--- src/rtl/pwm_capture_pkg.sv ---
// pwm_capture_pkg: shared FSM encoding, prescaler width and tick decode for the PWM capture block.
package pwm_capture_pkg;
  localparam int PS_W = 15;
  typedef enum logic [1:0] {
    ST_IDLE    = 2'd0,
    ST_WAIT    = 2'd1,
    ST_MEASURE = 2'd2,
    ST_STALL   = 2'd3
  } cap_state_e;
  function automatic logic ps_tick(input logic [PS_W-1:0] ps, input logic [3:0] k);
    logic [PS_W-1:0] mask;
    mask = PS_W'((32'd1 << k) - 32'd1);
    return (ps & mask) == mask;
  endfunction
endpackage

--- src/rtl/pwm_capture_channel.sv ---
// pwm_capture_channel: one capture lane -- input synchronizer, rising-edge detect,
// measurement FSM with period/high counters and the published capture registers.
module pwm_capture_channel
  import pwm_capture_pkg::*;
#(
  parameter int CNT_W       = 16,
  parameter int SYNC_STAGES = 2
) (
  input  logic             clk,
  input  logic             rst_n,
  input  logic             pwm_i,
  input  logic             en_i,
  input  logic             clr_i,
  input  logic             tick_i,
  output logic [CNT_W-1:0] period_o,
  output logic [CNT_W-1:0] high_o,
  output logic             valid_o,
  output logic             level_o,
  output logic             timeout_o
);
  cap_state_e             state_q;
  logic [SYNC_STAGES-1:0] sync_q;
  logic                   prev_q, valid_q, level_q, timeout_q;
  logic [CNT_W-1:0]       period_q, high_q, cap_period_q, cap_high_q;
  logic                   sync_d, rise_d, ovf_d;
  logic [CNT_W-1:0]       period_d, high_d, reload_d;
  always_comb begin
    sync_d   = sync_q[SYNC_STAGES-1];
    rise_d   = sync_d & ~prev_q;
    ovf_d    = tick_i & (&period_q);
    period_d = tick_i ? period_q + CNT_W'(1) : period_q;
    high_d   = (tick_i && sync_d && !(&high_q)) ? high_q + CNT_W'(1) : high_q;
    reload_d = tick_i ? CNT_W'(1) : '0;
  end
  // The edge cycle itself is the first cycle of the new period, hence the tick-dependent reload.
  always_ff @(posedge clk or negedge rst_n) begin
    if (!rst_n) begin
      state_q      <= ST_IDLE;
      sync_q       <= '0;
      prev_q       <= 1'b0;
      valid_q      <= 1'b0;
      level_q      <= 1'b0;
      timeout_q    <= 1'b0;
      period_q     <= '0;
      high_q       <= '0;
      cap_period_q <= '0;
      cap_high_q   <= '0;
    end else begin
      sync_q  <= {sync_q[SYNC_STAGES-2:0], pwm_i};
      prev_q  <= sync_d;
      valid_q <= 1'b0;
      if (clr_i) timeout_q <= 1'b0;
      if (!en_i) begin
        state_q   <= ST_IDLE;
        period_q  <= '0;
        high_q    <= '0;
        timeout_q <= 1'b0;
      end else begin
        case (state_q)
          ST_IDLE: state_q <= ST_WAIT;
          ST_WAIT, ST_MEASURE: begin
            if (rise_d) begin
              if (state_q == ST_MEASURE) begin
                cap_period_q <= period_q;
                cap_high_q   <= high_q;
                valid_q      <= 1'b1;
              end
              state_q  <= ST_MEASURE;
              period_q <= reload_d;
              high_q   <= reload_d;
            end else if (ovf_d) begin
              cap_period_q <= '1;
              cap_high_q   <= sync_d ? '1 : '0;
              level_q      <= sync_d;
              timeout_q    <= 1'b1;
              valid_q      <= 1'b1;
              state_q      <= ST_STALL;
            end else begin
              period_q <= period_d;
              if (state_q == ST_MEASURE) high_q <= high_d;
            end
          end
          ST_STALL: if (rise_d) begin
            state_q  <= ST_MEASURE;
            period_q <= reload_d;
            high_q   <= reload_d;
          end
        endcase
      end
    end
  end
  assign period_o  = cap_period_q;
  assign high_o    = cap_high_q;
  assign valid_o   = valid_q;
  assign level_o   = level_q;
  assign timeout_o = timeout_q;
endmodule

--- src/rtl/pwm_capture.sv ---
// pwm_capture: shared free-running prescaler feeding NUM_CH independent PWM capture channels.
module pwm_capture
  import pwm_capture_pkg::*;
#(
  parameter int NUM_CH      = 4,
  parameter int CNT_W       = 16,
  parameter int SYNC_STAGES = 2
) (
  input  logic                    clk,
  input  logic                    rst_n,
  input  logic [NUM_CH-1:0]       pwm_in,
  input  logic [7:0]              reg_cap_en,
  input  logic [7:0]              reg_cap_clr,
  input  logic [7:0]              reg_cap_prescale,
  output logic [NUM_CH*CNT_W-1:0] cap_period,
  output logic [NUM_CH*CNT_W-1:0] cap_high,
  output logic [NUM_CH-1:0]       cap_valid,
  output logic [NUM_CH-1:0]       cap_level,
  output logic [NUM_CH-1:0]       cap_timeout
);
  logic [PS_W-1:0] ps_q;
  logic            tick;
  logic            unused_ps_hi;
  always_ff @(posedge clk or negedge rst_n) begin
    if (!rst_n) ps_q <= '0;
    else ps_q <= ps_q + PS_W'(1);
  end
  assign tick         = ps_tick(ps_q, reg_cap_prescale[3:0]);
  assign unused_ps_hi = ^reg_cap_prescale[7:4];
  if (NUM_CH < 8) begin : g_unused
    logic unused_ch;
    assign unused_ch = ^{reg_cap_en[7:NUM_CH], reg_cap_clr[7:NUM_CH]};
  end
  for (genvar c = 0; c < NUM_CH; c++) begin : g_ch
    pwm_capture_channel #(
      .CNT_W       (CNT_W),
      .SYNC_STAGES (SYNC_STAGES)
    ) u_ch (
      .clk       (clk),
      .rst_n     (rst_n),
      .pwm_i     (pwm_in[c]),
      .en_i      (reg_cap_en[c]),
      .clr_i     (reg_cap_clr[c]),
      .tick_i    (tick),
      .period_o  (cap_period[c*CNT_W +: CNT_W]),
      .high_o    (cap_high[c*CNT_W +: CNT_W]),
      .valid_o   (cap_valid[c]),
      .level_o   (cap_level[c]),
      .timeout_o (cap_timeout[c])
    );
  end
endmodule

--- config.mk ---
export PLATFORM = ihp-sg13g2
export DESIGN_NAME = pwm_capture
export DESIGN_NICKNAME = d
export VERILOG_FILES = /design/src/rtl/pwm_capture_pkg.sv /design/src/rtl/pwm_capture_channel.sv /design/src/rtl/pwm_capture.sv
export SDC_FILE = /design/constraint.sdc
export NUM_CORES = 1
export LEC_CHECK = 0
export BUFFER_PORTS_ARGS = -buffer_cell sg13g2_buf_2
export CORE_UTILIZATION = 25
export CTS_BUF_LIST = sg13g2_buf_2
export DETAILED_ROUTE_END_ITERATION = 7
export HOLD_SLACK_MARGIN = 0.06
export PLACE_DENSITY = 0.51
export SLEW_MARGIN = 10
export SYNTH_ARGS = -nofsm -noshare
export SYNTH_HDL_FRONTEND = slang
export SYNTH_HIERARCHICAL = 1
export SYNTH_SLANG_ARGS = --single-unit
--- constraint.sdc ---
create_clock -name clk -period 2.6 [get_ports clk]
set_input_delay 0.39 -clock clk [delete_from_list [all_inputs] [get_ports clk]]
set_output_delay 0.39 -clock clk [all_outputs]
set_load 0.1 [all_outputs]
--- ihp-sg13g2_excerpts/config.mk ---
# Some lines of ihp-sg13g2/config.mk
# A value set with ?= is a default, which the design's own settings replace.
export DONT_USE_CELLS += \
sg13g2_lgcp_1 \
sg13g2_sighold \
sg13g2_slgcp_1 \
sg13g2_dfrbp_2
export IO_PLACER_V ?= Metal2
export IO_PLACER_H ?= Metal3
export MIN_ROUTING_LAYER    ?= Metal2
export MAX_ROUTING_LAYER    ?= Metal5
--- ihp-sg13g2_excerpts/tech.lef ---
# Some lines of ihp-sg13g2/lef/sg13g2_tech.lef
LAYER Metal2
  TYPE ROUTING ;
  DIRECTION VERTICAL ;
  PITCH 0.48 ;
  WIDTH 0.20 ;
END Metal2
LAYER Metal3
  TYPE ROUTING ;
  DIRECTION HORIZONTAL ;
  PITCH 0.42 ;
  WIDTH 0.20 ;
END Metal3
LAYER Metal4
  TYPE ROUTING ;
  DIRECTION VERTICAL ;
  PITCH 0.48 ;
  WIDTH 0.20 ;
END Metal4
LAYER Metal5
  TYPE ROUTING ;
  DIRECTION HORIZONTAL ;
  PITCH 0.42 ;
  WIDTH 0.20 ;
END Metal5
# Some lines of ihp-sg13g2/lef/sg13g2_stdcell.lef
SITE CoreSite
  CLASS CORE ;
  SIZE 0.48 BY 3.78 ;
END CoreSite
--- ihp-sg13g2_excerpts/setRC.tcl ---
# Some lines of ihp-sg13g2/setRC.tcl
# kohm/um and pF/um, for estimates until the routed wires are extracted.
set_layer_rc -layer Metal2 -resistance 2.53519E-03 -capacitance 1.69121E-04
set_layer_rc -layer Metal3 -resistance 1.54329E-03 -capacitance 1.82832E-04
set_layer_rc -layer Metal4 -resistance 6.31424E-04 -capacitance 1.66454E-04
set_layer_rc -layer Metal5 -resistance 6.84051E-04 -capacitance 8.57431E-05
set_wire_rc -signal -resistance 2.07259E-03 -capacitance 1.73072E-04
set_wire_rc -clock -resistance 2.48603E-03 -capacitance 1.44812E-04
--- ihp-sg13g2_excerpts/cells.lib ---
/* An excerpt, not the whole library; the values are those that the flow read. It holds, for a
   selection of cell families, the type with the most instances after synthesis (run 1). It also
   covers part of the worst setup path after layout (run 1). Some of that path's arcs have their
   delay table, with only the index points near the path's slews and loads. Of an arc's conditions,
   only those that set its delay on the path are kept. Everything else is left out. */
/* ihp-sg13g2/lib/sg13g2_stdcell_typ_1p20V_25C.lib */
library (sg13g2_stdcell_typ_1p20V_25C) {
  delay_model : table_lookup;
  capacitive_load_unit (1,pf);
  leakage_power_unit : "1pW";
  time_unit : "1ns";
  voltage_unit : "1V";
  nom_temperature : 25;
  nom_voltage : 1.2;
  operating_conditions (sg13g2_stdcell_typ_1p20V_25C) {
    process : 1;
    temperature : 25;
    voltage : 1.2;
  }
  lu_table_template (TIMING_DELAY_7x7ds1) {
    variable_1 : input_net_transition;
    variable_2 : total_output_net_capacitance;
  }
  cell (sg13g2_a221oi_1) {
    area : 14.5152;
    pin (Y) {
      direction : "output";
      function : "!((A1*A2)+(B1*B2)+C1)";
      timing () {
        related_pin : "B2";
        timing_sense : negative_unate;
        timing_type : combinational;
        when : "(A1 * !A2 * B1 * !C1)";
        cell_rise (TIMING_DELAY_7x7ds1) {
          index_1 ("0.0186, 0.0966, 0.174");
          index_2 ("0.001, 0.0234");
          values ( \
            "0.107336, 0.3069", \
            "0.136267, 0.33759", \
            "0.157489, 0.364341" \
          );
        }
      }
    }
    pin (A1) {
      direction : "input";
      capacitance : 0.00296655;
    }
    pin (A2) {
      direction : "input";
      capacitance : 0.00300247;
    }
    pin (B1) {
      direction : "input";
      capacitance : 0.00292453;
    }
    pin (B2) {
      direction : "input";
      capacitance : 0.00302059;
    }
    pin (C1) {
      direction : "input";
      capacitance : 0.0028559;
    }
  }
  cell (sg13g2_buf_2) {
    area : 9.072;
    pin (X) {
      direction : "output";
      function : "A";
      timing () {
        related_pin : "A";
        timing_sense : positive_unate;
        timing_type : combinational;
        cell_rise (TIMING_DELAY_7x7ds1) {
          index_1 ("0.0186, 0.0966, 0.174");
          index_2 ("0.001, 0.0468, 0.078, 0.1296");
          values ( \
            "0.0560683, 0.126202, 0.169967, 0.241918", \
            "0.0935084, 0.164723, 0.20844, 0.280341", \
            "0.117733, 0.190429, 0.234213, 0.306203" \
          );
        }
      }
    }
    pin (A) {
      direction : "input";
      capacitance : 0.00261926;
    }
  }
  cell (sg13g2_dfrbpq_1) {
    area : 48.9888;
    cell_leakage_power : 510.516;
    pin (Q) {
      direction : "output";
      function : "IQ";
      timing () {
        related_pin : "CLK";
        timing_sense : non_unate;
        timing_type : rising_edge;
        cell_rise (TIMING_DELAY_7x7ds1) {
          index_1 ("0.0186, 0.0966");
          index_2 ("0.001, 0.0234");
          values ( \
            "0.156312, 0.221556", \
            "0.193883, 0.259702" \
          );
        }
      }
    }
    pin (CLK) {
      direction : "input";
      capacitance : 0.00276968;
    }
    pin (D) {
      direction : "input";
      capacitance : 0.00141962;
    }
    pin (RESET_B) {
      direction : "input";
      capacitance : 0.00508666;
    }
    ff (IQ,IQN) {
      clear : "RESET_B'";
      clocked_on : "CLK";
      next_state : "D";
    }
  }
  cell (sg13g2_inv_1) {
    area : 5.4432;
    cell_leakage_power : 63.0032;
    pin (Y) {
      direction : "output";
      function : "!(A)";
    }
    pin (A) {
      direction : "input";
      capacitance : 0.00286745;
    }
  }
  cell (sg13g2_nand2_1) {
    area : 7.2576;
    cell_leakage_power : 81.2456;
    pin (Y) {
      direction : "output";
      function : "!(A*B)";
    }
    pin (A) {
      direction : "input";
      capacitance : 0.00288593;
    }
    pin (B) {
      direction : "input";
      capacitance : 0.00297812;
    }
  }
  cell (sg13g2_nand4_1) {
    area : 10.8864;
    pin (Y) {
      direction : "output";
      function : "!(A*B*C*D)";
      timing () {
        related_pin : "B";
        timing_sense : negative_unate;
        timing_type : combinational;
        cell_fall (TIMING_DELAY_7x7ds1) {
          index_1 ("0.0966, 0.174");
          index_2 ("0.001, 0.0234");
          values ( \
            "0.0971045, 0.281225", \
            "0.115536, 0.311595" \
          );
        }
      }
    }
    pin (A) {
      direction : "input";
      capacitance : 0.00287103;
    }
    pin (B) {
      direction : "input";
      capacitance : 0.00301034;
    }
    pin (C) {
      direction : "input";
      capacitance : 0.00302907;
    }
    pin (D) {
      direction : "input";
      capacitance : 0.00299934;
    }
  }
  cell (sg13g2_o21ai_1) {
    area : 9.072;
    cell_leakage_power : 126.64;
    pin (Y) {
      direction : "output";
      function : "!((A1+A2)*B1)";
      timing () {
        related_pin : "A2";
        timing_sense : negative_unate;
        timing_type : combinational;
        cell_rise (TIMING_DELAY_7x7ds1) {
          index_1 ("0.0966, 0.174");
          index_2 ("0.001, 0.0234");
          values ( \
            "0.0878974, 0.251992", \
            "0.108542, 0.286795" \
          );
        }
      }
    }
    pin (A1) {
      direction : "input";
      capacitance : 0.00337155;
    }
    pin (A2) {
      direction : "input";
      capacitance : 0.0033406;
    }
    pin (B1) {
      direction : "input";
      capacitance : 0.00320963;
    }
  }
}
---- Cells and area after synthesis (run 1), for the excerpt's cell types ----
cells by type
  cell type                      count  area (um^2)
  o21ai_1                        323    2,930.3
  dfrbpq_1                       303    14,843.6
  nand2_1                        162    1,175.7
  inv_1                          146    794.7
  nand4_1                        48     522.5
  buf_2                          18     163.3
  a221oi_1                       3      43.5
  types not in the excerpt (29)  731    7,352.1
  total                          1,734  27,825.8

---- Slew, load and delay along the final worst setup path (run 1) ----
Loads are pin plus wire capacitance. Wire resistance can move a delay away from a plain table lookup.
launch
  path kind ............................... register -> register
  clock arrival at the launching flip-flop .. 0.6236 ns
arcs
  cell type  pins      edge in and out  wire delay to the input (ns)  input slew (ns)  fanout  load (pF)  cell delay (ns)  output arrival (ns)
  dfrbpq_1   CLK to Q  rise to rise     0.0000                        0.0551           5       0.0220     0.2352           0.8588
  and3_1     B to X    rise to rise     0.0001                        0.0963           2       0.0097     0.1592           1.0181
  a22oi_1    A2 to Y   rise to fall     0.0001                        0.0567           1       0.0037     0.0749           1.0932
  a21o_1     A2 to X   fall to fall     0.0000                        0.0577           1       0.0062     0.1311           1.2243
  a221oi_1   B2 to Y   fall to rise     0.0001                        0.0362           1       0.0054     0.1533           1.3776
  buf_2      A to X    rise to rise     0.0001                        0.1345           4       0.0377     0.1625           1.5402
  buf_2      A to X    rise to rise     0.0012                        0.0876           8       0.0481     0.1608           1.7022
  nand4_1    B to Y    rise to fall     0.0028                        0.1046           2       0.0081     0.1580           1.8629
  a21oi_1    B1 to Y   fall to rise     0.0001                        0.1280           2       0.0079     0.1237           1.9866
  buf_1      A to X    rise to rise     0.0000                        0.1029           4       0.0212     0.1441           2.1308
  buf_1      A to X    rise to rise     0.0002                        0.0941           8       0.0424     0.2008           2.3318
  nand3_1    C to Y    rise to fall     0.0007                        0.1778           1       0.0074     0.1435           2.4759
  o21ai_1    A2 to Y   fall to rise     0.0001                        0.1069           1       0.0028     0.1042           2.5802
end of the path
  arrival ................................. 2.5802 ns
  required time ........................... 3.1075 ns
  setup slack ............................. 0.5272 ns

==> results of run 1 <==
[what timing repair did]
item | CTS | global route
hold buffers | 16 | 5
setup endpoints to repair | 0 | 0
hold endpoints to repair | 26 | 5
[power groups by stage]
stage / Combinational [mW] / Clock, mW / Sequential (mW)
6_report: 2.10 / 2.10 / 6.86
5_1_grt: 2.22 / 2.42 / 6.89
2_1_floorplan: 0.421 / 0 / 8.13
3_5_place_dp: 2.10 / 0 / 6.96
4_1_cts: 2.12 / 2.16 / 6.87
3_3_place_gp: 2.10 / 0 / 6.95
[cells in the final DEF, fill, tap and decap left out, types with 30 or more instances in the layout]
| master | instances |
|---|---|
| dfrbpq_1 | 303 |
| nand3_1 | 104 |
| nand4_1 | 48 |
| and2_1 | 43 |
| inv_1 | 186 |
| o21ai_1 | 323 |
| buf_2 | 269 |
| nor2_1 | 116 |
| a21oi_1 | 120 |
| a22oi_1 | 43 |
| nand2b_1 | 30 |
| buf_1 | 154 |
| nand2_1 | 162 |
[stage by stage]
step | std cells | hold WS [ns] | setup slack, ns
final | 2145 | 0.192 | 0.527
after CTS | 2140 | 0.0883 | 0.465
after global placement | 1975 | 0.188 | 0.128
after detailed placement | 1975 | 0.185 | 0.118
after floorplan | 1734 | 0.184 | 0.110
after global routing | 2145 | 0.196 | 0.322
[registers in the layout, summed over array words and instances, names as in the netlist]
register             cells
g_ch.u_ch/sync_q         8
ps_q                    15
g_ch.u_ch/timeout_o      4
g_ch.u_ch/period_q      64
g_ch.u_ch/high_q        64
g_ch.u_ch/prev_q         4
g_ch.u_ch/valid_o        4
g_ch.u_ch/high_o        64
g_ch.u_ch/period_o      64
g_ch.u_ch/level_o        4
g_ch.u_ch/state_q        8
[cell families (layout without fill, tap and decap cells)]
family                 Yosys count  after routing  synth area share, %
XOR/XNOR                        16             16                0.835
AO/OA/AOI/OAI                  528            528                 18.2
AND/OR/NAND/NOR                637            637                 20.4
flip-flops                     303            303                 53.3
buffers and inverters          244            655                 6.86
multiplexers                     6              6                0.391
[final timing paths]
check,from,to,slack [ns]
min,g_ch[1].u_ch/sync_q[0]$_DFF_PN0_,g_ch[1].u_ch/sync_q[1]$_DFF_PN0_,0.19
max in group asynchronous,rst_n,g_ch[1].u_ch/high_o[11]$_DFFE_PN0P_,1.35
max reg2reg,ps_q[12]$_DFF_PN0_,g_ch[3].u_ch/period_q[8]$_DFFE_PN0P_,0.53
min reg2reg,g_ch[1].u_ch/sync_q[0]$_DFF_PN0_,g_ch[1].u_ch/sync_q[1]$_DFF_PN0_,0.19
min in group asynchronous,rst_n,g_ch[3].u_ch/period_o[13]$_DFFE_PN0P_,0.46
max,ps_q[12]$_DFF_PN0_,g_ch[3].u_ch/period_q[8]$_DFFE_PN0P_,0.53
[cell type report]
type                    instances  area (um^2)
repair buffers                360         3260
clock inverters                52          316
flip-flops and latches        303        14800
clock buffers                  97          880
inverters                     146          795
multi-input cells            1187        11100
fillers                      7470        78400
[layer usage]
| layer | track usage (%) | wire length [um] | vias up |
|---|---|---|---|
| Metal1 | - | - | 6989 |
| Metal2 | 13.4 | 30000 | 6061 |
| Metal3 | 8.94 | 25900 | 247 |
| Metal4 | 0.0217 | 1200 | 0 |
| Metal5 | 0 | 0 | - |
==> metrics.md, run 1 <==
| Metric | Value |
|---|---|
| Result of the run | `finished, violations left` |
| Failing checks | `max-fanout violations` |
| TritonCTS clock tree | `done` |
| Total negative slack | `0 ns` |
| Final Hold Viols | `0` |
| Initial antenna violation count | `0` |
| Syn-to-layout area delta | `12.0%` |
| Root Buffer | `buf_2` |
| Final design area excluding fillers | `0.0312 mm^2` |
| Top area cells in the synthesized netlist | `dfrbpq_1 (53%), o21ai_1 (11%), nand2_1 (4.2%)` |
| Synth Flop Type | `dfrbpq_1` |
| Mapped Nets | `1764` |
| Final critical-path share of the clock period | `about four fifths` |
| Htree depth | `4` |
| Clock network power share | `19.0%` |
| Share of layout cells above drive strength 1 | `15.2%` |
| Reg2reg path depth | `12` |
| Flop pwr share | `62.1%` |
| Inserted Clock Buffers | `a little under 100` |
| Synth area leader | `dfrbpq_1` |
| GRT Util Overall | `between 5 and 6%` |
| P_int | `7.93 mW` |
| Unrepaired setup endpoints after global routing | `false` |
| Post-CTS Setup Repair Bufs | `0` |
| Mapped Cells | `1734` |
| Die width | `369 um` |
| Share of the synthesized area in the top cell type | `a little over half` |
| Final Slew Violations | `0` |
| Slowest cell on crit path | `dfrbpq_1` |
| Post-route ant nets | `0` |
| Max-fanout violation count | `1` |
| Worst-Skew Late Latency | `0.65 ns` |
| Final core occ | `28.4%` |
| Combinational Power Share | `roughly a fifth` |
| Pwr Total | `11.1 mW` |
| Avg Inst Size Synth | `16.0 um^2` |
| Pleak | `5000 nW` |
| CP peak stage delay | `0.24 ns` |
| Post-synthesis register bit count | `303` |
| DP HPWL | `42300 um` |
| CP required | `slightly above 3 ns` |
| WL final | `between 50000 and 60000 um` |
| Worst Path Buf+Inv | `4` |
| Die height | `roughly 370 um` |
| Port Buffers | `157` |
| CP Capture Type | `flop` |
| DRT iter0 DRCs | `737` |
| Period minus WS final | `slightly above 2 ns` |
| Core Region | `0.110 mm^2` |
| Count of cell types in the netlist | `36` |
| Vias in the first global route | `13700` |
| GR Overflow Total | `0` |
| Number of antenna diodes | `0` |
| Drt pass-1 iters | `5` |
| Die ar. | `0.136 mm^2` |
| Remaining DRCs | `0` |
| Fin nets | `2125` |
| Sequential area share after synthesis | `between 50% and 60%` |
| Sw Share | `28.3%` |
| Worst-path cell chain | `and3_1 -> a22oi_1 -> a21o_1 -> a221oi_1 -> buf_2 -> buf_2 -> nand4_1 -> a21oi_1 -> buf_1 -> buf_1 -> nand3_1 -> o21ai_1` |
| Setup CP Type | `reg -> reg` |
| PwrDens | `355 mW/mm^2` |
| First-pass GRT wire length | `90100 um` |
| Crit path arrival time | `around 2.6 ns` |
| Final Skew | `0.0472 ns` |
| Slew HR | `79.9%` |
| Via Count | `roughly 13000` |
| VDD IR max | `0.00376 V` |
| Wire per inst | `26.6 um` |
| Vias per cell | `6.20` |
| Final Wtd Congestion | `0.496` |
| Min-delay worst type | `reg -> reg` |
| # Taps | `0` |
| Synth Warn # | `7` |
| Post-DP Area | `0.0296 mm^2` |
| CP Launch Type | `flop` |
| Mapped Area | `0.0278 mm^2` |
| CP top delay family | `buffers and inverters` |
| Effective utilization at floorplan | `25.4%` |
| Top post-synthesis cells by count | `o21ai_1 (323), dfrbpq_1 (303), nand2_1 (162), inv_1 (146), a21oi_1 (120)` |
| Row cnt | `a little under 90` |
| CTS-repair resized insts | `0` |
| FMAX | `482 MHz` |
| Clock Tree Buf Depth | `3` |
| Crit. path cell count | `12` |
| Largest net degree at the start of global routing | `17` |
| Worst Tran Pin Value | `between 0.5 and 0.6 ns` |
| Endpoints failing setup | `0` |
| CTS clk-pin slew, worst paths | `0.06 ns` |
| MaxCap Viol Count | `0` |
| Worst hold path cell count | `0` |
| Clk sinks | `303` |
| Count leader, synth | `o21ai_1` |
| Top Ports | `170` |
| Switching power | `3.13 mW` |
| Max Fanout on Critical Path | `8` |
Note: power is estimated with default switching activity, not from simulation.
==> run 2: changes to the inputs <==
ABC_AREA = 1   (was default)
PLACE_DENSITY = 0.5   (was 0.51)
clock period = 2.1 ns   (was 2.6 ns; I/O delays follow)
==> run 2 against run 1 <==
The flow still finishes with violations (max-fanout violations). Routed wire length increased by 3.6%. Fmax grew 3.0%. Synthesized cell count grew 7.3%. Flip-flop and latch count unchanged. Cell count rose by 14%. Synthesized area fell by 0.53%. Highest routed layer is now Metal5. Critical path depth grew 1. Sequential power increased by 38%. Register-to-register slack worse by 0.44 ns. Worst setup slack lost 0.44 ns.
==> metrics.md, run 2 <==
| Metric | Value |
|---|---|
| Largest net degree at the start of global routing | `17` |
| Max Fanout on Critical Path | `5` |
| # fillers | `7350` |
| Final core occ | `between 30% and 40%` |
| WL final | `59100 um` |
| Fin nets | `approximately 2400` |
| Synth area leader | `dfrbpq_1` |
| Crit path arrival time | `2.51 ns` |
| Final Hold Viols | `0` |
| Synth Warn # | `7` |
| GRT Util Overall | `5.60%` |
| Initial antenna violation count | `0` |
| PwrDens | `527 mW/mm^2` |
| FMAX | `497 MHz` |
| Result of the run | `finished, violations left` |
| GR Util Metal2 | `a little over an eighth` |
| Share of the synthesized area in the top cell type | `a little over half` |
| Top area cells in the synthesized netlist | `dfrbpq_1 (54%), nand2_1 (9.3%), nand3_1 (5.3%)` |
| Remaining DRCs | `0` |
| Top post-synthesis cells by count | `nand2_1 (354), dfrbpq_1 (303), inv_1 (259), nor2_1 (169), nand3_1 (162)` |
| Sequential area share after synthesis | `53.6%` |
| GRT Metal4 Usage | `0%` |
| GRT Max-Usage Layer | `Metal2` |
| Htree depth | `4` |
| Die ar. | `about 0.14 mm^2` |
| Worst Tran Pin Value | `0.323 ns` |
| Routed wl Metal3 | `26500 um` |
| Final Wtd Congestion | `0.499` |
| Clock Tree Buf Depth | `3` |
| Crit path to | `g_ch[0].u_ch/high_q[0]$_DFFE_PN0P_` |
| CP required | `between 2 and 3 ns` |
| GR Overflow Total | `0` |
| Wire per inst | `roughly 24 um` |
| Post-synthesis register bit count | `303` |
| CTS clk-pin slew, worst paths | `0.05 ns` |
| DR WL Metal4 | `approximately 1200 um` |
| CP Launch Type | `flop` |
| CP Capture Type | `flop` |
| Top Ports | `170` |
| Flop-to-flop setup slack | `about 0.087 ns` |
| Worst-Skew Late Latency | `0.62 ns` |
| Mapped Cells | `between 1500 and 2000` |
| Setup CP Type | `reg -> reg` |
| Worst r2r src | `g_ch[0].u_ch/period_q[0]$_DFFE_PN0P_` |
| VDD IR max | `0.0162 V` |
| Die height | `368 um` |
| TritonCTS clock tree | `done` |
| Commonest cells after routing, fill and taps aside | `nand2_1 (338), buf_2 (305), inv_1 (291), dfrbpq_1 (291), buf_1 (233)` |
| DP HPWL | `between 40000 and 50000 um` |
| Post-DP Area | `roughly 0.031 mm^2` |
| CP startpoint | `g_ch[0].u_ch/period_q[0]$_DFFE_PN0P_` |
| Final Slew Violations | `0` |
| Period minus WS final | `2.01 ns` |
| Most common cell after layout, fill and taps aside | `nand2_1` |
| Core Region | `0.109 mm^2` |
| WHS | `0.200 ns` |
| Port Buffers | `~160` |
| Final design area excluding fillers | `about 0.033 mm^2` |
| Syn-to-layout area delta | `20.1%` |
| Mapped Nets | `1891` |
| Die width | `368 um` |
| Root Buffer | `buf_2` |
| Max-fanout violation count | `1` |
| Clk sinks | `303` |
| DRT iter0 DRCs | `604` |
| Count of cell types in the netlist | `24` |
| Worst hold path cell count | `0` |
| Unrepaired setup endpoints after global routing | `true` |
| Inserted Clock Buffers | `just under 100` |
| Avg Inst Size Synth | `14.9 um^2` |
| Share of layout cells above drive strength 1 | `20.9%` |
| Via Count | `13900` |
| Pleak | `4870 nW` |
| Row cnt | `87` |
| # Taps | `0` |
| Post-route ant nets | `0` |
| Metal2 WL | `31400 um` |
| Number of antenna diodes | `0` |
| R2R Path End | `g_ch[0].u_ch/high_q[0]$_DFFE_PN0P_` |
| Failing checks | `max-fanout violations` |
| Final Skew | `between 0.03 and 0.04 ns` |
| Vias in the first global route | `14100` |
| Metal3 usage | `under 10%` |
| Min-delay worst type | `reg -> reg` |
| Reg2reg path depth | `13` |
| Final critical-path share of the clock period | `95.8%` |
| Total negative slack | `0 ns` |
| Synth Flop Type | `dfrbpq_1` |
| Drt pass-1 iters | `5` |
| Mapped Area | `approximately 0.028 mm^2` |
| Effective utilization at floorplan | `between 20 and 30%` |
| Endpoints failing setup | `0` |
| MaxCap Viol Count | `0` |
| Vias per cell | `5.72` |
| Pwr Total | `approximately 18 mW` |
| First-pass GRT wire length | `91600 um` |
| Count leader, synth | `nand2_1` |
| Slew HR | `87.1%` |
[run 2: worst min path at each step]
stage	slack [ns]	to	start
6_report	0.20	g_ch[0].u_ch/sync_q[1]$_DFF_PN0_	g_ch[0].u_ch/sync_q[0]$_DFF_PN0_
5_1_grt	0.06	g_ch[2].u_ch/timeout_o$_DFF_PN0_	reg_cap_clr[2]
4_1_cts	0.08	g_ch[1].u_ch/sync_q[0]$_DFF_PN0_	pwm_in[1]
3_5_place_dp	0.18	g_ch[0].u_ch/sync_q[1]$_DFF_PN0_	g_ch[0].u_ch/sync_q[0]$_DFF_PN0_
3_3_place_gp	0.18	g_ch[0].u_ch/sync_q[1]$_DFF_PN0_	g_ch[0].u_ch/sync_q[0]$_DFF_PN0_
2_1_floorplan	0.18	g_ch[0].u_ch/sync_q[1]$_DFF_PN0_	g_ch[0].u_ch/sync_q[0]$_DFF_PN0_
[run 2: area by class of cell]
type / count / area, um^2 / share of cell area (%)
clock buffers: 113 / 1030 / 3.08
flip-flops and latches: 303 / 14900 / 44.7
multi-input cells: 1211 / 10700 / 32.3
clock inverters: 41 / 245 / 0.737
repair buffers: 512 / 4960 / 14.9
inverters: 259 / 1410 / 4.25
[run 2: timing repair]
item,CTS,global route
endpoints found under the setup margin,28,237
hold endpoints to repair,26,5
pin swaps,1,43
gates resized for setup,0,43
hold buffers,15,5
setup buffers,1,74
[run 2: worst max-delay path: stages (launching register included)]
cell      delay (ns)
dfrbpq_2        0.21
nand3_1         0.13
nor3_2          0.17
nand4_1         0.24
nor3_2          0.17
nand4_1         0.19
nor3_2          0.17
nand4_1         0.16
buf_1           0.11
nand3_1         0.05
buf_4           0.11
buf_4           0.11
nand2_2         0.04
nand2_1         0.03
[run 2: routing by layer]
metal | vias to the layer above | share of wire (%)
Metal5 | - | 0.014
Metal4 | 4 | 2.0
Metal3 | 226 | 45
Metal2 | 6323 | 53
Metal1 | 7393 | -
[run 2: through the flow]
stage	std cells	worst slack (ns)
after global routing	2439	-0.120
after detailed placement	2191	-0.0736
after floorplan	1861	0.181
after global placement	2189	-0.0841
after CTS	2361	0.0124
final	2439	0.0872
[run 2: cells by family after synthesis]
group | share of synthesized area (%)
simple gates | 29.5
buf+inv | 7.93
flops | 53.6
compound gates | 8.45
xor+xnor | 0.524
[run 2: where the power goes]
| part | internal (mW) | total (mW) | switching (mW) |
|---|---|---|---|
| Combinational | 1.16 | 5.30 | 4.15 |
| Sequential | 9.08 | 9.50 | 0.426 |
| Clock | 1.12 | 2.72 | 1.60 |
| Total | 11.3 | 17.5 | 6.17 |
